===== src/rtl/fib_seq_pkg.sv =====
// rtl/fib_seq_pkg.sv - shared command and state types for the recurrence generator
package fib_seq_pkg;

  typedef enum logic [1:0] {
    OP_HOLD = 2'd0,
    OP_STEP = 2'd1,
    OP_LOAD = 2'd2,
    OP_RUN  = 2'd3
  } cmd_op_e;

  typedef enum logic {
    S_IDLE = 1'b0,
    S_RUN  = 1'b1
  } state_e;

endpackage


===== src/rtl/fib_seq_gen_if.sv =====
// rtl/fib_seq_gen_if.sv - command and result handshake bundle of the recurrence generator
interface fib_seq_gen_if #(
  parameter int unsigned WIDTH = 8,
  parameter int unsigned CNT_W = 8
) ();
  import fib_seq_pkg::*;

  logic             cmd_valid;
  logic             cmd_ready;
  cmd_op_e          cmd_op;
  logic [WIDTH-1:0] cmd_arg_a;
  logic [WIDTH-1:0] cmd_arg_b;
  logic [CNT_W-1:0] cmd_count;
  logic             abort;
  logic             out_valid;
  logic             out_ready;
  logic [WIDTH-1:0] out_data;
  logic             out_wrap;
  logic             busy;
  logic [CNT_W-1:0] remaining;

  modport master (
    output cmd_valid, cmd_op, cmd_arg_a, cmd_arg_b, cmd_count, abort, out_ready,
    input  cmd_ready, out_valid, out_data, out_wrap, busy, remaining
  );

  modport slave (
    input  cmd_valid, cmd_op, cmd_arg_a, cmd_arg_b, cmd_count, abort, out_ready,
    output cmd_ready, out_valid, out_data, out_wrap, busy, remaining
  );

endinterface


===== src/rtl/fib_step.sv =====
// rtl/fib_step.sv - one (a, b) -> (b, a+b) recurrence step with carry-out
module fib_step #(
  parameter int unsigned WIDTH = 8
) (
  input  logic [WIDTH-1:0] a_i,
  input  logic [WIDTH-1:0] b_i,
  output logic [WIDTH-1:0] a_next_o,
  output logic [WIDTH-1:0] b_next_o,
  output logic             carry_o
);

  logic [WIDTH:0] sum;

  assign sum      = {1'b0, a_i} + {1'b0, b_i};
  assign a_next_o = b_i;
  assign b_next_o = sum[WIDTH-1:0];
  assign carry_o  = sum[WIDTH];

endmodule


===== src/rtl/fib_seq_gen.sv =====
// rtl/fib_seq_gen.sv - two-term recurrence generator with load/hold/run commands and a backpressured result slot
module fib_seq_gen
  import fib_seq_pkg::*;
#(
  parameter int unsigned      WIDTH  = 8,
  parameter int unsigned      CNT_W  = 8,
  parameter logic [WIDTH-1:0] SEED_A = '0,
  parameter logic [WIDTH-1:0] SEED_B = WIDTH'(1)
) (
  input  logic         clk,
  input  logic         rst,
  fib_seq_gen_if.slave bus
);

  typedef struct packed {
    logic             wrap;
    logic [WIDTH-1:0] data;
  } result_t;

  state_e           state_q, state_d;
  logic [WIDTH-1:0] a_q, a_d;
  logic [WIDTH-1:0] b_q, b_d;
  logic [CNT_W-1:0] rem_q, rem_d;
  logic             out_valid_q, out_valid_d;
  result_t          res_q, res_d;

  logic [WIDTH-1:0] a_nx;
  logic [WIDTH-1:0] b_nx;
  logic             carry;
  logic             slot_free;
  logic             cmd_fire;
  logic             do_step;

  fib_step #(.WIDTH(WIDTH)) u_step (
    .a_i      (a_q),
    .b_i      (b_q),
    .a_next_o (a_nx),
    .b_next_o (b_nx),
    .carry_o  (carry)
  );

  assign slot_free = !out_valid_q || bus.out_ready;
  assign cmd_fire  = bus.cmd_valid && (state_q == S_IDLE) && slot_free;

  always_comb begin
    state_d     = state_q;
    a_d         = a_q;
    b_d         = b_q;
    rem_d       = rem_q;
    res_d       = res_q;
    out_valid_d = out_valid_q && !bus.out_ready;
    do_step     = 1'b0;

    unique case (state_q)
      S_IDLE: begin
        if (cmd_fire) begin
          unique case (bus.cmd_op)
            OP_HOLD: begin
              out_valid_d = 1'b1;
              res_d.wrap  = 1'b0;
              res_d.data  = a_q;
            end
            OP_STEP: do_step = 1'b1;
            OP_LOAD: begin
              a_d         = bus.cmd_arg_a;
              b_d         = bus.cmd_arg_b;
              out_valid_d = 1'b1;
              res_d.wrap  = 1'b0;
              res_d.data  = bus.cmd_arg_a;
            end
            OP_RUN: begin
              // A zero-length run is consumed silently and leaves the FSM idle.
              if (bus.cmd_count != '0) begin
                do_step = 1'b1;
                rem_d   = bus.cmd_count - CNT_W'(1);
                state_d = S_RUN;
              end
            end
          endcase
        end
      end
      S_RUN: begin
        if (rem_q == '0) begin
          state_d = S_IDLE;
        end else if (slot_free) begin
          do_step = 1'b1;
          rem_d   = rem_q - CNT_W'(1);
        end
        // The step issued alongside abort still lands in the result slot.
        if (bus.abort) begin
          rem_d   = '0;
          state_d = S_IDLE;
        end
      end
    endcase

    if (do_step) begin
      a_d         = a_nx;
      b_d         = b_nx;
      out_valid_d = 1'b1;
      res_d.wrap  = carry;
      res_d.data  = b_q;
    end
  end

  always_ff @(posedge clk) begin
    if (rst) begin
      state_q     <= S_IDLE;
      a_q         <= SEED_A;
      b_q         <= SEED_B;
      rem_q       <= '0;
      out_valid_q <= 1'b0;
      res_q       <= '0;
    end else begin
      state_q     <= state_d;
      a_q         <= a_d;
      b_q         <= b_d;
      rem_q       <= rem_d;
      out_valid_q <= out_valid_d;
      res_q       <= res_d;
    end
  end

  assign bus.cmd_ready = (state_q == S_IDLE) && slot_free;
  assign bus.out_valid = out_valid_q;
  assign bus.out_data  = res_q.data;
  assign bus.out_wrap  = res_q.wrap;
  assign bus.busy      = (state_q == S_RUN);
  assign bus.remaining = rem_q;

endmodule


===== src/flat_wrapper.sv =====
// flat-port wrapper written by rule: the top's interface ports become plain ports
module fib_seq_gen_flat import fib_seq_pkg::*;
#(
  parameter int unsigned      WIDTH  = 8,
  parameter int unsigned      CNT_W  = 8,
  parameter logic [WIDTH-1:0] SEED_A = '0,
  parameter logic [WIDTH-1:0] SEED_B = WIDTH'(1)
)
  (clk, rst, bus_cmd_valid, bus_cmd_op, bus_cmd_arg_a, bus_cmd_arg_b, bus_cmd_count, bus_abort, bus_out_ready, bus_cmd_ready, bus_out_valid, bus_out_data, bus_out_wrap, bus_busy, bus_remaining);
  fib_seq_gen_if #(.WIDTH(WIDTH), .CNT_W(CNT_W)) bus_i ();
  input  logic clk;
  input  logic rst;
  input wire logic [$bits(bus_i.cmd_valid)-1:0] bus_cmd_valid;
  input wire logic [$bits(bus_i.cmd_op)-1:0] bus_cmd_op;
  input wire logic [$bits(bus_i.cmd_arg_a)-1:0] bus_cmd_arg_a;
  input wire logic [$bits(bus_i.cmd_arg_b)-1:0] bus_cmd_arg_b;
  input wire logic [$bits(bus_i.cmd_count)-1:0] bus_cmd_count;
  input wire logic [$bits(bus_i.abort)-1:0] bus_abort;
  input wire logic [$bits(bus_i.out_ready)-1:0] bus_out_ready;
  output wire logic [$bits(bus_i.cmd_ready)-1:0] bus_cmd_ready;
  output wire logic [$bits(bus_i.out_valid)-1:0] bus_out_valid;
  output wire logic [$bits(bus_i.out_data)-1:0] bus_out_data;
  output wire logic [$bits(bus_i.out_wrap)-1:0] bus_out_wrap;
  output wire logic [$bits(bus_i.busy)-1:0] bus_busy;
  output wire logic [$bits(bus_i.remaining)-1:0] bus_remaining;
  assign bus_i.cmd_valid = bus_cmd_valid;
  assign bus_i.cmd_op = bus_cmd_op;
  assign bus_i.cmd_arg_a = bus_cmd_arg_a;
  assign bus_i.cmd_arg_b = bus_cmd_arg_b;
  assign bus_i.cmd_count = bus_cmd_count;
  assign bus_i.abort = bus_abort;
  assign bus_i.out_ready = bus_out_ready;
  assign bus_cmd_ready = bus_i.cmd_ready;
  assign bus_out_valid = bus_i.out_valid;
  assign bus_out_data = bus_i.out_data;
  assign bus_out_wrap = bus_i.out_wrap;
  assign bus_busy = bus_i.busy;
  assign bus_remaining = bus_i.remaining;
  fib_seq_gen #(.WIDTH(WIDTH), .CNT_W(CNT_W), .SEED_A(SEED_A), .SEED_B(SEED_B)) u_core (.clk(clk), .rst(rst), .bus(bus_i));
endmodule

===== config.mk =====
export PLATFORM = asap7
export DESIGN_NAME = fib_seq_gen_flat
export DESIGN_NICKNAME = d
export VERILOG_FILES = /design/src/rtl/fib_seq_pkg.sv /design/src/rtl/fib_seq_gen_if.sv /design/src/rtl/fib_step.sv /design/src/rtl/fib_seq_gen.sv /design/src/flat_wrapper.sv
export SDC_FILE = /design/constraint.sdc
export NUM_CORES = 1
export LEC_CHECK = 0
export ABC_AREA = 1
export BUFFER_PORTS_ARGS = -buffer_cell BUFx2_ASAP7_75t_R
export CORE_AREA = 1 1 9.9 10.1
export CORNER = TC
export DETAILED_ROUTE_END_ITERATION = 8
export DIE_AREA = 0 0 10.9 11.1
export HOLD_SLACK_MARGIN = 2.0
export PLACE_DENSITY = 0.8
export SYNTH_ARGS = -nofsm -noshare
export SYNTH_HDL_FRONTEND = slang
export SYNTH_SLANG_ARGS = --single-unit

===== constraint.sdc =====
# times in ps, capacitances in fF
create_clock -name clk -period 340 [get_ports clk]
set_input_delay 34 -clock clk [delete_from_list [all_inputs] [get_ports clk]]
set_output_delay 34 -clock clk [all_outputs]
set_load 2 [all_outputs]

===== asap7_excerpts/config.mk =====
# From asap7/config.mk (excerpt)
# The design's config.mk overrides what is set with ?=.
export DONT_USE_CELLS          = *x1p*_ASAP7* *xp*_ASAP7*
export DONT_USE_CELLS          += SDF* ICG*
export PLACE_DENSITY ?= 0.60
export MIN_ROUTING_LAYER       ?= M2
export MIN_CLK_ROUTING_LAYER   ?= M4
export MAX_ROUTING_LAYER       ?= M7

===== asap7_excerpts/tech.lef =====
# From asap7/lef/asap7_tech_1x_201209.lef (excerpt)
LAYER M2
  TYPE ROUTING ;
  DIRECTION HORIZONTAL ;
  WIDTH 0.018 ;
  PITCH 0.045 0.036 ;
END M2
LAYER M3
  TYPE ROUTING ;
  DIRECTION VERTICAL ;
  PITCH 0.036 ;
  WIDTH 0.018 ;
END M3
LAYER M4
  TYPE ROUTING ;
  DIRECTION HORIZONTAL ;
  PITCH 0.048 ;
  WIDTH 0.024 ;
END M4
LAYER M5
  TYPE ROUTING ;
  DIRECTION VERTICAL ;
  PITCH 0.048 ;
  WIDTH 0.024 ;
END M5
LAYER M6
  TYPE ROUTING ;
  DIRECTION HORIZONTAL ;
  PITCH 0.064 ;
  WIDTH 0.032 ;
END M6
LAYER M7
  TYPE ROUTING ;
  DIRECTION VERTICAL ;
  PITCH 0.064 ;
  WIDTH 0.032 ;
  TYPE ROUTING ;
  DIRECTION VERTICAL ;
END M7
# From asap7/lef/asap7sc7p5t_28_R_1x_220121a.lef (excerpt)
SITE asap7sc7p5t
  CLASS CORE ;
  SIZE 0.054 BY 0.270 ;
END asap7sc7p5t

===== asap7_excerpts/setRC.tcl =====
# From asap7/setRC.tcl (excerpt)
# kohm/um and fF/um, for estimates until the routed wires are extracted.
set_layer_rc -layer M2 -resistance 4.62311E-02 -capacitance 1.84542E-01
set_layer_rc -layer M3 -resistance 3.63251E-02 -capacitance 1.53955E-01
set_layer_rc -layer M4 -resistance 2.03083E-02 -capacitance 1.89434E-01
set_layer_rc -layer M5 -resistance 1.93005E-02 -capacitance 1.71593E-01
set_layer_rc -layer M6 -resistance 1.18619E-02 -capacitance 1.76146E-01
set_layer_rc -layer M7 -resistance 1.25311E-02 -capacitance 1.47030E-01
set_wire_rc -signal -resistance 3.23151E-02 -capacitance 1.73323E-01
set_wire_rc -clock -resistance 5.13971E-02 -capacitance 1.44549E-01

===== asap7_excerpts/cells.lib =====
/* Parts of the Liberty data used for synthesis and timing (excerpt, values as in the source). It
   holds, for a selection of cell families, the type with the most total area after synthesis (run
   1). It also covers part of the worst setup path after layout (run 1). Some of that path's arcs
   have their delay table, with only the index points near the path's slews and loads. The other
   tables are samples, cut to their first index points. All files have the units and conditions of
   the first. Other cells, attributes and tables are omitted. */
/* asap7/lib/NLDM/asap7sc7p5t_AO_RVT_TT_nldm_211120.lib.gz */
library (asap7sc7p5t_AO_RVT_TT_nldm_211120) {
  delay_model : table_lookup;
  capacitive_load_unit (1,ff);
  leakage_power_unit : "1pW";
  time_unit : "1ps";
  voltage_unit : "1V";
  input_threshold_pct_fall : 50;
  input_threshold_pct_rise : 50;
  nom_temperature : 25;
  nom_voltage : 0.7;
  output_threshold_pct_fall : 50;
  output_threshold_pct_rise : 50;
  slew_lower_threshold_pct_fall : 10;
  slew_lower_threshold_pct_rise : 10;
  slew_upper_threshold_pct_fall : 90;
  slew_upper_threshold_pct_rise : 90;
  operating_conditions (PVT_0P7V_25C) {
    process : 1;
    temperature : 25;
    voltage : 0.7;
  }
  lu_table_template (delay_template_7x7_x1) {
    variable_1 : input_net_transition;
    variable_2 : total_output_net_capacitance;
  }
  power_lut_template (power_template_7x7_x1) {
    variable_1 : input_transition_time;
    variable_2 : total_output_net_capacitance;
  }
  cell (AOI21x1_ASAP7_75t_R) {
    area : 0.11664;
    leakage_power () {
      value : 126.959;
    }
    pin (Y) {
      direction : output;
      function : "(!A1 * !B) + (!A2 * !B)";
      timing () {
        related_pin : "A2";
        timing_sense : negative_unate;
        timing_type : combinational;
        cell_rise (delay_template_7x7_x1) {
          index_1 ("10, 20, 40");
          index_2 ("0.36, 0.72, 1.44, 2.88, 5.76, 11.52, 23.04");
          values ( \
            "10.205, 11.6247, 14.4887, 20.0967, 31.2791, 53.5571, 98.0454", \
            "12.4691, 14.1163, 17.1697, 22.8172, 33.9947, 56.2696, 100.784", \
            "15.6743, 17.6764, 21.3561, 27.8388, 39.3208, 61.6117, 106.311" \
          );
        }
      }
      internal_power () {
        related_pin : "B";
        when : "(!A1 * !A2)";
        rise_power (power_template_7x7_x1) {
          index_1 ("5, 10, 20");
          index_2 ("0.36, 0.72, 1.44");
          values ( \
            "0.253657, 0.257604, 0.26242", \
            "0.247912, 0.252821, 0.257262", \
            "0.24765, 0.247589, 0.24913" \
          );
        }
      }
    }
    pin (A1) {
      direction : input;
      capacitance : 1.11252;
    }
    pin (A2) {
      direction : input;
      capacitance : 0.963289;
    }
    pin (B) {
      direction : input;
      capacitance : 1.13437;
    }
  }
}
/* asap7/lib/NLDM/asap7sc7p5t_INVBUF_RVT_TT_nldm_220122.lib.gz */
library (asap7sc7p5t_INVBUF_RVT_TT_nldm_211120) {
  lu_table_template (delay_template_7x7_x1) {
    variable_1 : input_net_transition;
    variable_2 : total_output_net_capacitance;
  }
  cell (BUFx3_ASAP7_75t_R) {
    area : 0.08748;
    pin (Y) {
      direction : output;
      function : "A";
      timing () {
        related_pin : "A";
        timing_sense : positive_unate;
        timing_type : combinational;
        cell_fall (delay_template_7x7_x1) {
          index_1 ("20, 40, 80, 160");
          index_2 ("1.44, 2.88");
          values ( \
            "22.0225, 24.2364", \
            "28.2286, 30.5576", \
            "36.802, 39.3076", \
            "48.5232, 51.374" \
          );
        }
      }
    }
    pin (A) {
      direction : input;
      capacitance : 0.62959;
    }
  }
  cell (INVx1_ASAP7_75t_R) {
    area : 0.04374;
    leakage_power () {
      value : 51.1588;
    }
    pin (Y) {
      direction : output;
      function : "!A";
    }
    pin (A) {
      direction : input;
      capacitance : 0.619928;
    }
  }
  cell (INVx3_ASAP7_75t_R) {
    area : 0.0729;
    pin (Y) {
      direction : output;
      function : "!A";
      timing () {
        related_pin : "A";
        timing_sense : negative_unate;
        timing_type : combinational;
        cell_rise (delay_template_7x7_x1) {
          index_1 ("10, 20, 40, 80");
          index_2 ("1.44, 2.88, 5.76");
          values ( \
            "7.34111, 9.49277, 13.3293", \
            "9.74644, 12.6132, 17.0909", \
            "12.9711, 17.0825, 23.2044", \
            "17.4145, 23.0968, 31.5099" \
          );
        }
      }
    }
    pin (A) {
      direction : input;
      capacitance : 1.76686;
    }
  }
}
/* asap7/lib/NLDM/asap7sc7p5t_SEQ_RVT_TT_nldm_220123.lib */
library (asap7sc7p5t_SEQ_RVT_TT_nldm_220123) {
  lu_table_template (delay_template_7x7) {
    variable_1 : input_net_transition;
    variable_2 : total_output_net_capacitance;
  }
  power_lut_template (passive_power_template_7x1) {
    variable_1 : input_transition_time;
  }
  cell (DFFHQNx1_ASAP7_75t_R) {
    area : 0.2916;
    leakage_power () {
      value : 229.737;
    }
    pin (QN) {
      direction : output;
      function : "IQN";
      timing () {
        related_pin : "CLK";
        timing_sense : non_unate;
        timing_type : rising_edge;
        cell_fall (delay_template_7x7) {
          index_1 ("10, 20, 40");
          index_2 ("2.88, 5.76");
          values ( \
            "60.6831, 73.1098", \
            "63.9543, 76.3841", \
            "69.5821, 82.014" \
          );
        }
      }
    }
    pin (CLK) {
      direction : input;
      capacitance : 0.474736;
      internal_power () {
        when : "(!D * !QN)";
        fall_power (passive_power_template_7x1) {
          index_1 ("5, 10, 20");
          values ( \
            "0.573837, 0.570405, 0.564506" \
          );
        }
      }
    }
    pin (D) {
      direction : input;
      capacitance : 0.558822;
    }
    ff (IQN,IQNN) {
      clocked_on : "CLK";
      next_state : "!D";
    }
  }
}
/* asap7/lib/NLDM/asap7sc7p5t_SIMPLE_RVT_TT_nldm_211120.lib.gz */
library (asap7sc7p5t_SIMPLE_RVT_TT_nldm_211120) {
  lu_table_template (delay_template_7x7_x1) {
    variable_1 : input_net_transition;
    variable_2 : total_output_net_capacitance;
  }
  cell (NAND2x1_ASAP7_75t_R) {
    area : 0.08748;
    leakage_power () {
      value : 91.2355;
    }
    pin (Y) {
      direction : output;
      function : "(!A) + (!B)";
    }
    pin (A) {
      direction : input;
      capacitance : 0.990183;
    }
    pin (B) {
      direction : input;
      capacitance : 0.990331;
    }
  }
  cell (NAND2x2_ASAP7_75t_R) {
    area : 0.1458;
    pin (Y) {
      direction : output;
      function : "(!A) + (!B)";
      timing () {
        related_pin : "A";
        timing_sense : negative_unate;
        timing_type : combinational;
        cell_rise (delay_template_7x7_x1) {
          index_1 ("40, 80, 160");
          index_2 ("2.88, 5.76");
          values ( \
            "25.2834, 32.0861", \
            "34.6813, 43.8463", \
            "47.9293, 60.3941" \
          );
        }
      }
    }
    pin (A) {
      direction : input;
      capacitance : 1.92205;
    }
    pin (B) {
      direction : input;
      capacitance : 2.03952;
    }
  }
  cell (NOR2x1_ASAP7_75t_R) {
    area : 0.08748;
    leakage_power () {
      value : 82.0628;
    }
    pin (Y) {
      direction : output;
      function : "(!A * !B)";
      timing () {
        related_pin : "B";
        timing_sense : negative_unate;
        timing_type : combinational;
        cell_rise (delay_template_7x7_x1) {
          index_1 ("10, 20, 40");
          index_2 ("0.72, 1.44, 2.88");
          values ( \
            "9.71345, 12.7294, 18.3724", \
            "12.2779, 15.8252, 21.623", \
            "15.6756, 20.4139, 27.8606" \
          );
        }
        cell_fall (delay_template_7x7_x1) {
          index_1 ("20, 40");
          index_2 ("0.72, 1.44");
          values ( \
            "11.6821, 14.8341", \
            "15.2783, 19.5744" \
          );
        }
      }
    }
    pin (A) {
      direction : input;
      capacitance : 1.00136;
    }
    pin (B) {
      direction : input;
      capacitance : 1.01718;
    }
  }
}

# Use of the excerpt's cells after synthesis (run 1)
# cell n area_um2
set synth_cell_usage {}
lappend synth_cell_usage {DFFHQNx1 35 10.206}
lappend synth_cell_usage {AOI21x1 44 5.132}
lappend synth_cell_usage {NOR2x1 55 4.811}
lappend synth_cell_usage {NAND2x1 40 3.499}
lappend synth_cell_usage {INVx1 51 2.231}
lappend synth_cell_usage {INVx3 3 0.219}
lappend synth_cell_usage {NAND2x2 1 0.146}
lappend synth_cell_usage {{other types (23)} 132 16.111}
lappend synth_cell_usage {total 361 42.355}

# Cell delays on the worst setup path of the routed design (run 1)
# With extracted wires. A load is pins plus wire; the timer also models wire resistance, so a delay can differ from the table's value at that load.
dict set report layout_launch {
  path_kind {flip-flop to flip-flop}
  launch_clock_arrival_ps 52.5
}
# cell pins edge_in_out wire_delay_in_ps input_slew_ps fanout load_fF arc_delay_ps out_arrival_ps
set layout_path_arcs {}
lappend layout_path_arcs {DFFHQNx1 CLK->QN rise->fall 0.0 33.6 4 5.01 76.7 129.2}
lappend layout_path_arcs {NAND2x2 A->Y fall->rise 0.4 50.9 2 3.14 28.4 158.0}
lappend layout_path_arcs {NOR2x2 B->Y rise->fall 0.2 29.6 4 4.19 19.7 177.9}
lappend layout_path_arcs {INVx3 A->Y fall->rise 0.4 22.5 3 3.33 13.8 192.1}
lappend layout_path_arcs {NOR2x2 B->Y rise->fall 0.2 15.8 4 3.88 15.1 207.5}
lappend layout_path_arcs {AOI21x1 A2->Y fall->rise 0.4 21.4 6 6.78 38.0 245.9}
lappend layout_path_arcs {NOR2x2 B->Y rise->fall 0.8 67.7 5 7.45 35.6 282.3}
lappend layout_path_arcs {BUFx3 A->Y fall->fall 1.1 42.9 2 1.78 29.3 312.8}
lappend layout_path_arcs {NOR2x1 B->Y fall->rise 0.1 10.0 2 2.50 16.8 329.7}
lappend layout_path_arcs {NOR2x1 B->Y rise->fall 0.3 33.0 1 1.36 17.4 347.4}
lappend layout_path_arcs {AOI21x1 A2->Y fall->rise 0.2 17.9 1 0.61 13.1 360.7}
dict set report layout_path_end {
  arrival_time_ps 360.7
  required_ps 377.3
  setup_slack_ps 16.6
}

==> results.yml, run 1 <==
cells_and_area:
  fin_area_um2: 48.6
  nFillCells: 441
  fin_util_pct: 61.6
  syn2layout_area_growth_pct: 14.8
  multi_input_area_um2: 28.0
  register_area_um2: 10.2
  nNetsFinal: 450
  antennaDiodeCount: 0
  layout-drive-gt1-share_pct: 31.3
  layout.cells.non_filler: 485
power_and_ir_drop:
  power-per-cell-area_nw_per_um2: 7500
  combPwrFrac_pct: 38.5
  p_leak_nw: 41.3
  pwr-share-clk_pct: 20.6
  p_total_mw: 0.365
  vdd_ir_drop_max_mv: 2.37
  power_switching_share_pct: 36.7
  p_int_mw: 0.231
  power_switching_mw: 0.134
  pwr-share-seq_pct: 40.8
setup_path:
  r2r_cells: 10
  reg2reg_to: "u_core.bus.out_data[1]"
  worstReg2RegStart: "u_core.bus.remaining[0]"
  cpPeakStageDelay_ps: 77
  crit_path_start: "u_core.bus.remaining[0]"
  setup.worst_path.end_class: "register"
  cpMostUsedCell: "NOR2x2"
  cp_cell_sequence: "NAND2x2 -> NOR2x2 -> INVx3 -> NOR2x2 -> AOI21x1 -> NOR2x2 -> BUFx3 -> NOR2x1 -> NOR2x1 -> AOI21x1"
  start_kind: "register"
  crit_fanout: 6
  crit_required_ps: 377
  critical_path_arrival_ps: 361
  endpoint: "u_core.bus.out_data[1]"
  slowest_stage: "DFFHQNx1"
  critPathKind: "register to register"
  r2r_setup_slack_ps: 17
clock_network:
  cts-root-buf: "BUFx2"
  cts_tree: "done"
  cts_max_path_buffers: 2
  cts_buffers: 5
  path_clk_slew_ps: 36
  htree_levels: 2
  clock_latency_ps: 54
  cts.sinks: 35
sta:
  slew_headroom_pct: 68.9
  rsz0062_at_grt: "false"
  max_freq_ghz: 3.09
  slew_violations: 0
  fin_crit_ps: 323
  fin_crit_sh_pct: 95.1
  setup-tns-final_ps: 0
  fin_skew_ps: 5.82
  tightest_slew_ps: 99.4
  fin_ws_ps: 16.6
  finalHoldViolations: 0
  whs_ps: 1.60
  final-setup-viol-count: 0
floorplan:
  initial_core_util_pct: 53.7
  die_area_um2: 121
  die_h_um: 11.1
  ios: 51
  die_width_um: 10.9
  core_area_um2: 78.9
  row_count: 33
yosys:
  synth_nets: 393
  synth_common_cells: "NOR2x1 (55), INVx1 (51), AOI21x1 (44), NAND2x1 (40), DFFHQNx1 (35)"
  synthArstFlopShare_pct: 0
  synth_most_common_cell: "NOR2x1"
  syn_inst: 361
  synth_area_um2: 42.4
  synth_top_area_share_pct: 24.1
  synthDistinctLibCells: 30
  ys_seq_elements: 35
  syn_area_per_cell_um2: 0.117
  synth_area_leader_cell: "DFFHQNx1"
  synth_area_leaders: "DFFHQNx1 (24%), AOI21x1 (12%), NOR2x1 (11%)"
  ys_seq_area_share_pct: 24.1
  synthFlopType: "DFFHQNx1"
  synth_warnings: 1
route:
  route.m3.wl_um: 391
  routed_via_density: 6.27
  drc: 0
  ant_nets: 0
  routed_wl_um: 766
  m2Wirelength_um: 286
  vias: 3040
  routed.top_layer: "M5"
  dr.pass1.iters: 2
  routedWlPerCell_um: 1.58
  m4_length_um: 71
  drt_iter0_drc: 25
global_route:
  grt_pass1_wl_um: 1290
  grt.total_usage_pct: 8.09
  grt_pass1_vias: 3061
  overflow: 0
  grt_max_degree: 21
placed_design:
  post-place-ws_ps: -8.12
  dp_hpwl_um: 605
  io_buffer_count: 50
  gp_congestion: 0.607
  dp.cells: 468
  place_area_um2: 47.0
outcome:
  status: "completed"
min_path:
  holdCritPathClass: "input pin to register"
run:
  drv_cap: 0
## power by group through the flow
stage	combinational (mW)	clock, mW	sequential [mW]
floorplan	0.119	0	0.151
global placement	0.134	0	0.154
detailed placement	0.135	0	0.154
CTS	0.139	0.0748	0.149
global route	0.147	0.0783	0.150
finish	0.140	0.0752	0.149
## flip-flops by register name, indices dropped and copies added (netlist names)
name / flops
u_core.bus.out_wrap: 1
u_core.a_q: 8
u_core.bus.remaining: 8
u_core.bus.out_data: 8
u_core.b_q: 8
u_core.bus.busy: 1
u_core.bus.out_valid: 1
## placed cells by master, fill, tap and decap left out, drive strengths merged
| cell | instances |
|---|---|
| BUF | 74 |
| NOR2 | 58 |
| INV | 56 |
| AOI21 | 44 |
| NAND2 | 41 |
| DFFHQN | 35 |
| OA21 | 20 |
| OAI21 | 19 |
| AO21 | 13 |
| NAND3 | 11 |
| AND2 | 8 |
| XNOR2 | 8 |
| XOR2 | 8 |
| AOI22 | 6 |
| AOI211 | 5 |
| OR4 | 3 |
| AND3 | 3 |
| NOR3 | 2 |
| OR3 | 1 |
| OAI22 | 1 |
| MAJ | 1 |
| OR2 | 1 |
| FA | 1 |
## worst min-delay path by stage
stage,from,endpoint,slack [ps],cells past startpoint
3_3_place_gp,bus_cmd_arg_b[0],u_core.b_q[0],62,3
2_1_floorplan,bus_cmd_arg_a[3],u_core.a_q[3],43,2
6_report,bus_cmd_arg_a[7],u_core.a_q[7],2,3
5_1_grt,bus_cmd_arg_a[7],u_core.a_q[7],2,3
4_1_cts,bus_cmd_arg_a[6],u_core.a_q[6],2,3
3_5_place_dp,bus_cmd_arg_b[0],u_core.b_q[0],62,3
## layer usage
| layer | vias to the layer above | global-route usage (%) |
|---|---|---|
| M5 | 0 | 1.74 |
| M6 | 0 | 0 |
| M2 | 1627 | 16.6 |
| M3 | 129 | 17.4 |
| M7 | - | 0 |
| M1 | 1264 | - |
| M4 | 20 | 3.25 |
## critical path: cells and delay by family (launching register included)
family / cells / cell delay [ps]
flops: 1 / 77
buf+inv: 2 / 43
compound gates: 2 / 51
simple gates: 6 / 133
## layout make-up
class,instances,share of cell area [%]
timing repair buffer,66,10.6
multi-input combinational,254,57.6
sequential,35,21.0
inverter,56,5.31
tap,66,3.96
clock buffer,8,1.47
## repair_timing
action	4_1_cts	5_1_grt
endpoints found under the hold margin	2	1
setup endpoints to repair	11	2
setup buffers	3	3
resized for setup	1	0
hold buffers	2	1
pin swaps	1	1
## cells by family after synthesis
group           synth area share [%]
simple gates                    29.9
compound gates                  29.3
buf+inv                         9.78
xor+xnor                        6.06
fa+ha+maj                      0.792
flops                           24.1
Power figures use the tool's default switching activity.
==> run 2: changes to the inputs <==
--- a/config.mk
+++ b/config.mk
@@ -8,11 +8,13 @@
 export ABC_AREA = 1
 export BUFFER_PORTS_ARGS = -buffer_cell BUFx2_ASAP7_75t_R
-export CORE_AREA = 1 1 9.9 10.1
+export CORE_AREA = 1 1 10.7 10.9
 export CORNER = TC
 export DETAILED_ROUTE_END_ITERATION = 8
-export DIE_AREA = 0 0 10.9 11.1
+export DIE_AREA = 0 0 11.7 11.9
 export HOLD_SLACK_MARGIN = 2.0
-export PLACE_DENSITY = 0.8
+export PLACE_DENSITY = 0.79
 export SYNTH_ARGS = -nofsm -noshare
 export SYNTH_HDL_FRONTEND = slang
+export SYNTH_HIERARCHICAL = 1
+export SYNTH_MINIMUM_KEEP_SIZE = 0
 export SYNTH_SLANG_ARGS = --single-unit
==> constraint.sdc (replaced) <==
# times in ps, capacitances in fF
create_clock -name clk -period 340 [get_ports clk]
set_input_delay 34 -clock clk [delete_from_list [all_inputs] [get_ports clk]]
set_output_delay 34 -clock clk [all_outputs]
set_load 1 [all_outputs]
==> results.yml, run 2 <==
cells_and_area:
  nFillCells: 509
  nNetsFinal: 511
  register_area_um2: 10.2
  syn2layout_area_growth_pct: 12.2
  antennaDiodeCount: 0
  fin_area_um2: 56.6
  final_cell_mix: "INVx1 (76), AOI21x1 (63), BUFx2 (56), NOR2x1 (51), NAND3x1 (42)"
  final_common_cell: "INVx1"
  fin_util_pct: 60.2
  multi_input_area_um2: 34.3
  layout-drive-gt1-share_pct: 22.1
  layout.cells.non_filler: 552
floorplan:
  initial_core_util_pct: 53.7
  row_count: 36
  die_h_um: 11.9
  core_area_um2: 94.0
  die_area_um2: 139
  ios: 51
  die_width_um: 11.7
power_and_ir_drop:
  combPwrFrac_pct: 36.8
  power-per-cell-area_nw_per_um2: 7730
  p_int_mw: 0.281
  p_total_mw: 0.437
  power_switching_mw: 0.156
  vdd_ir_drop_max_mv: 2.51
  power_switching_share_pct: 35.8
  p_leak_nw: 46.2
  pwr-share-seq_pct: 32.8
  pwr-share-clk_pct: 30.4
yosys:
  synthDistinctLibCells: 28
  ys_seq_elements: 35
  synthArstFlopShare_pct: 0
  synth_most_common_cell: "INVx1"
  synth_top_area_share_pct: 20.2
  synth_area_leaders: "DFFHQNx1 (20%), AOI21x1 (15%), NAND3x1 (13%)"
  synth_area_um2: 50.4
  synth_common_cells: "INVx1 (76), AOI21x1 (63), NOR2x1 (51), NAND3x1 (42), NAND2x1 (41)"
  syn_inst: 438
  syn_area_per_cell_um2: 0.115
  synth_area_leader_cell: "DFFHQNx1"
  synthFlopType: "DFFHQNx1"
  ys_seq_area_share_pct: 20.2
  synth_warnings: 34
  synth_nets: 470
setup_path:
  critPathBufInv: 2
  critical_path_arrival_ps: 362
  r2r_cells: 9
  reg2reg_to: "u_core/b_q[3]"
  r2r_setup_slack_ps: 17
  cpPeakStageDelay_ps: 79
  start_kind: "register"
  crit_fanout: 10
  cp_top_family: "simple AND/OR/NAND/NOR gates"
  cp_cell_sequence: "NAND2x2 -> NOR2x2 -> AOI21x1 -> NAND2x2 -> INVx3 -> NOR2x2 -> BUFx6f -> NAND3x1 -> AOI21x1"
  setup.worst_path.end_class: "register"
  critPathKind: "register to register"
  crit_required_ps: 379
  worstReg2RegStart: "u_core/bus.remaining[1]"
  slowest_stage: "DFFHQNx1"
global_route:
  grt_pass1_vias: 3541
  overflow: 0
  grt_pass1_wl_um: 1630
  grt_max_degree: 28
  grt.total_usage_pct: 9.02
placed_design:
  post-place-ws_ps: 25.3
  dp_hpwl_um: 739
  place_area_um2: 55.1
  gp_congestion: 0.545
  io_buffer_count: 50
  dp.cells: 543
clock_network:
  path_clk_slew_ps: 38
  cts.sinks: 35
  htree_levels: 2
  clock_latency_ps: 54
  cts_buffers: 5
  cts-root-buf: "BUFx2"
  cts_resized: 0
  cts_max_path_buffers: 2
  cts_tree: "done"
sta:
  slew_violations: 0
  whs_ps: 9.53
  max_freq_ghz: 3.10
  finalHoldViolations: 0
  slew_headroom_pct: 60.1
  rsz0062_at_grt: "false"
  fin_skew_ps: 4.57
  fin_ws_ps: 17.1
  tightest_slew_ps: 128
  fin_crit_sh_pct: 95.0
  setup-tns-final_ps: 0
  fin_crit_ps: 323
  final-setup-viol-count: 0
min_path:
  holdCritPathClass: "input pin to register"
  min_to: "u_core/bus.remaining[6]"
  min_from: "rst"
  holdPathStages: 3
route:
  routedWlPerCell_um: 1.76
  vias: 3593
  dr.pass1.iters: 2
  routed_wl_um: 972
  drt_iter0_drc: 50
  drc: 0
  ant_nets: 0
  routed_via_density: 6.51
run:
  drv_cap: 0
outcome:
  status: "completed"
-- run 2: changes by cell type after synthesis, moves of 4 or more --
cell,before,now
AOI211x1,5,0
BUFx2,12,21
OAI22x1,1,9
OAI21x1,19,32
AO21x1,13,9
XOR2x2,8,13
NOR2x1,55,51
XNOR2x2,8,2
AOI21x1,44,63
AOI22x1,6,0
AND3x1,3,8
INVx1,51,76
OA21x2,20,3
NAND3x1,9,42
-- run 2: tightest hold or removal path, delay by kind of cell --
| family | cells | cell delay (ps) |
|---|---|---|
| AO/OA/AOI/OAI | 1 | 11 |
| buffers and inverters | 2 | 38 |
-- run 2: how the worst max path moves through the flow --
stage                            start             to  slack [ps]  cells after the start
2_1_floorplan  u_core/bus.remaining[1]  u_core/a_q[4]          36                      9
6_report       u_core/bus.remaining[1]  u_core/b_q[3]          17                      9
3_3_place_gp             u_core/b_q[0]  u_core/b_q[6]          28                     13
4_1_cts                  u_core/b_q[0]  u_core/b_q[6]          20                     13
3_5_place_dp             u_core/b_q[0]  u_core/b_q[6]          25                     13
5_1_grt                  u_core/b_q[0]  u_core/b_q[6]           4                     13
-- run 2: power groups by stage --
| stage | clock network (mW) | registers, mW | logic, mW |
|---|---|---|---|
| floorplan | 0 | 0.148 | 0.138 |
| global placement | 0 | 0.149 | 0.158 |
| detailed placement | 0 | 0.149 | 0.160 |
| CTS | 0.134 | 0.144 | 0.161 |
| global route | 0.138 | 0.144 | 0.169 |
| finish | 0.133 | 0.144 | 0.161 |
-- run 2: metal layers --
metal  wire [um]  up-vias  GRT usage, %
M3           482      182          18.6
M7             0        -             0
M2           368     1918          20.4
M6             0        0             0
M5            38        0          2.38
M4            83       32          2.37
M1             -     1461             -
-- run 2: repair_timing --
action,in CTS,in global routing
hold endpoints to repair,2,0
hold buffers,1,0
setup buffers,0,0
-- run 2: area by class of cell --
type	instances	area share, %
flip-flops and latches	35	18.0
clock buffers	8	2.55
repair buffers	61	8.53
inverters	82	6.52
well taps	72	3.71
multi-input cells	294	60.7
-- run 2: cells by family after synthesis --
| family | Yosys count | share of synthesized area (%) |
|---|---|---|
| XOR/XNOR | 18 | 5.81 |
| AND/OR/NAND/NOR | 157 | 34.6 |
| AO/OA/AOI/OAI | 118 | 27.3 |
| flip-flops | 35 | 20.2 |
| adder cells (fa/ha/maj) | 1 | 0.405 |
| buffers and inverters | 109 | 11.7 |
==> run 3: changes to the inputs <==
CORE_AREA = 1 1 11.7 11.9   (was 1 1 10.7 10.9)
DIE_AREA = 0 0 12.7 12.9   (was 0 0 11.7 11.9)
MAX_ROUTING_LAYER = M5   (was unset)
PLACE_DENSITY = 0.68   (was 0.79)
==> results.yml, run 3 (same netlist as run 2, synthesis figures left out) <==
outcome:
  status: "completed"
power_and_ir_drop:
  combPwrFrac_pct: 40.7
  pwr-share-seq_pct: 36.5
  power_switching_share_pct: 39.5
  p_int_mw: 0.237
  p_total_mw: 0.393
  power_switching_mw: 0.155
  vdd_ir_drop_max_mv: 3.40
  power-per-cell-area_nw_per_um2: 6980
  p_leak_nw: 45.2
  pwr-share-clk_pct: 22.8
placed_design:
  dp_hpwl_um: 764
  io_buffer_count: 50
  gp_congestion: 0.593
sta:
  fin_skew_ps: 3.60
  tightest_slew_ps: 135
  setup-tns-final_ps: 0
  fin_crit_ps: 316
  final-setup-viol-count: 0
  slew_violations: 0
  rsz0062_at_grt: "false"
  finalHoldViolations: 0
  fin_crit_sh_pct: 92.9
  max_freq_ghz: 3.17
  slew_headroom_pct: 57.9
setup_path:
  crit_required_ps: 383
  crit_fanout: 4
  critical_path_arrival_ps: 359
  slowest_stage: "DFFHQNx1"
  start_kind: "register"
  cpMostUsedCell: "INVx1"
  cpPeakStageDelay_ps: 61
  setup.worst_path.end_class: "register"
  cp_cell_sequence: "INVx1 -> NAND2x1 -> INVx1 -> FAx1 -> INVx1 -> NAND2x1 -> NOR2x1 -> OAI21x1 -> XOR2x1 -> INVx1 -> OAI21x1 -> NAND2x1 -> AOI21x1"
  critPathKind: "register to register"
route:
  routed_via_density: 6.31
  drc: 0
  routed_wl_um: 953
  dr.pass1.iters: 4
  route.m3.wl_um: 476
  vias: 3544
  drt_iter0_drc: 65
  m2Wirelength_um: 382
  routedWlPerCell_um: 1.70
  ant_nets: 0
  m4_length_um: 63
clock_network:
  cts_max_path_buffers: 2
  cts-root-buf: "BUFx4"
  cts_tree: "done"
  hold_buffers: 0
  cts_buffers: 5
  clock_latency_ps: 57
  htree_levels: 2
  path_clk_slew_ps: 25
  cts.sinks: 35
  cts_setup_buffers: 0
  cts_resized: 0
run:
  drv_cap: 0
floorplan:
  row_count: 40
  die_h_um: 12.9
  die_area_um2: 164
  die_width_um: 12.7
  ios: 51
  initial_core_util_pct: 43.9
  core_area_um2: 115
cells_and_area:
  antennaDiodeCount: 0
  final_cell_mix: "INVx1 (76), AOI21x1 (63), NOR2x1 (51), BUFx2 (50), NAND3x1 (42)"
  final_common_cell: "INVx1"
  layout-drive-gt1-share_pct: 22.4
  nNetsFinal: 513
  syn2layout_area_growth_pct: 11.6
global_route:
  grt_max_degree: 25
  overflow: 0
  grt_pass1_vias: 3449
  grt_pass1_wl_um: 1600
  grt.total_usage_pct: 9.59
min_path:
  holdCritPathClass: "input pin to register"
[run 3: cell types whose count changed in the layout (fill, tap and decap cells not counted), moves of 2 or more]
cell,previous run,this run
BUFx4,0,5
BUFx2,56,50
BUFx24,2,0
BUFx3,6,12
BUFx6f,4,1
[run 3: layout make-up]
| class | instances | area, um^2 |
|---|---|---|
| clock buffers | 6 | 0.714 |
| clock inverters | 2 | 0.175 |
| fillers | 627 | 58.6 |
| inverters | 82 | 3.69 |
| multi-input cells | 294 | 34.3 |
| flip-flops and latches | 35 | 10.2 |
| well taps | 80 | 2.33 |
| repair buffers | 63 | 4.84 |
[run 3: through the flow]
| step | cells | util [%] | instance area, um^2 | setup WS [ps] | hold WS [ps] |
|---|---|---|---|---|---|
| after floorplan | 438 | - | 50.4 | 35.9 | 50.8 |
| after global routing | 562 | 49.0 | 56.3 | 6.69 | 5.79 |
| after detailed placement | 554 | 48.2 | 55.4 | 24.6 | 65.4 |
| final | 562 | 49.0 | 56.3 | 24.2 | 6.86 |
| after global placement | 554 | 48.2 | 55.4 | 25.7 | 64.1 |
| after CTS | 562 | 49.0 | 56.3 | 24.5 | 6.83 |
[run 3: final timing paths]
| kind | startpoint | to | slack, ps | depth (start not counted) |
|---|---|---|---|---|
| hold / removal | rst | u_core/bus.remaining[6] | 7 | 2 |
| hold reg to reg | u_core/bus.remaining[2] | u_core/bus.remaining[2] | 65 | 1 |
| setup / recovery | u_core/b_q[0] | u_core/b_q[6] | 24 | 13 |
| setup reg to reg | u_core/b_q[0] | u_core/b_q[6] | 24 | 13 |
[run 3: worst max-delay path: cells and delay by family, from the launching register on]
kind                     cells  cell delay, ps
buffers and inverters        4              75
AND/OR/NAND/NOR              4              75
flip-flops                   1              61
AO/OA/AOI/OAI                3              43
XOR/XNOR                     1              25
adder cells (fa/ha/maj)      1              23
[run 3: power groups by stage]
stage / clock network (mW) / registers (mW) / logic (mW)
floorplan: 0 / 0.148 / 0.138
global placement: 0 / 0.148 / 0.160
detailed placement: 0 / 0.148 / 0.160
CTS: 0.0910 / 0.143 / 0.161
global route: 0.0948 / 0.144 / 0.169
finish: 0.0896 / 0.143 / 0.160
[run 3: routing by layer]
layer | GRT usage (%) | vias to the layer above | share of wire (%)
M7 | - | - | 0
M6 | - | 0 | 0
M5 | 1.92 | 0 | 3.1
M4 | 1.66 | 32 | 6.6
M3 | 15.2 | 163 | 50
M2 | 16.9 | 1884 | 40
M1 | - | 1465 | -
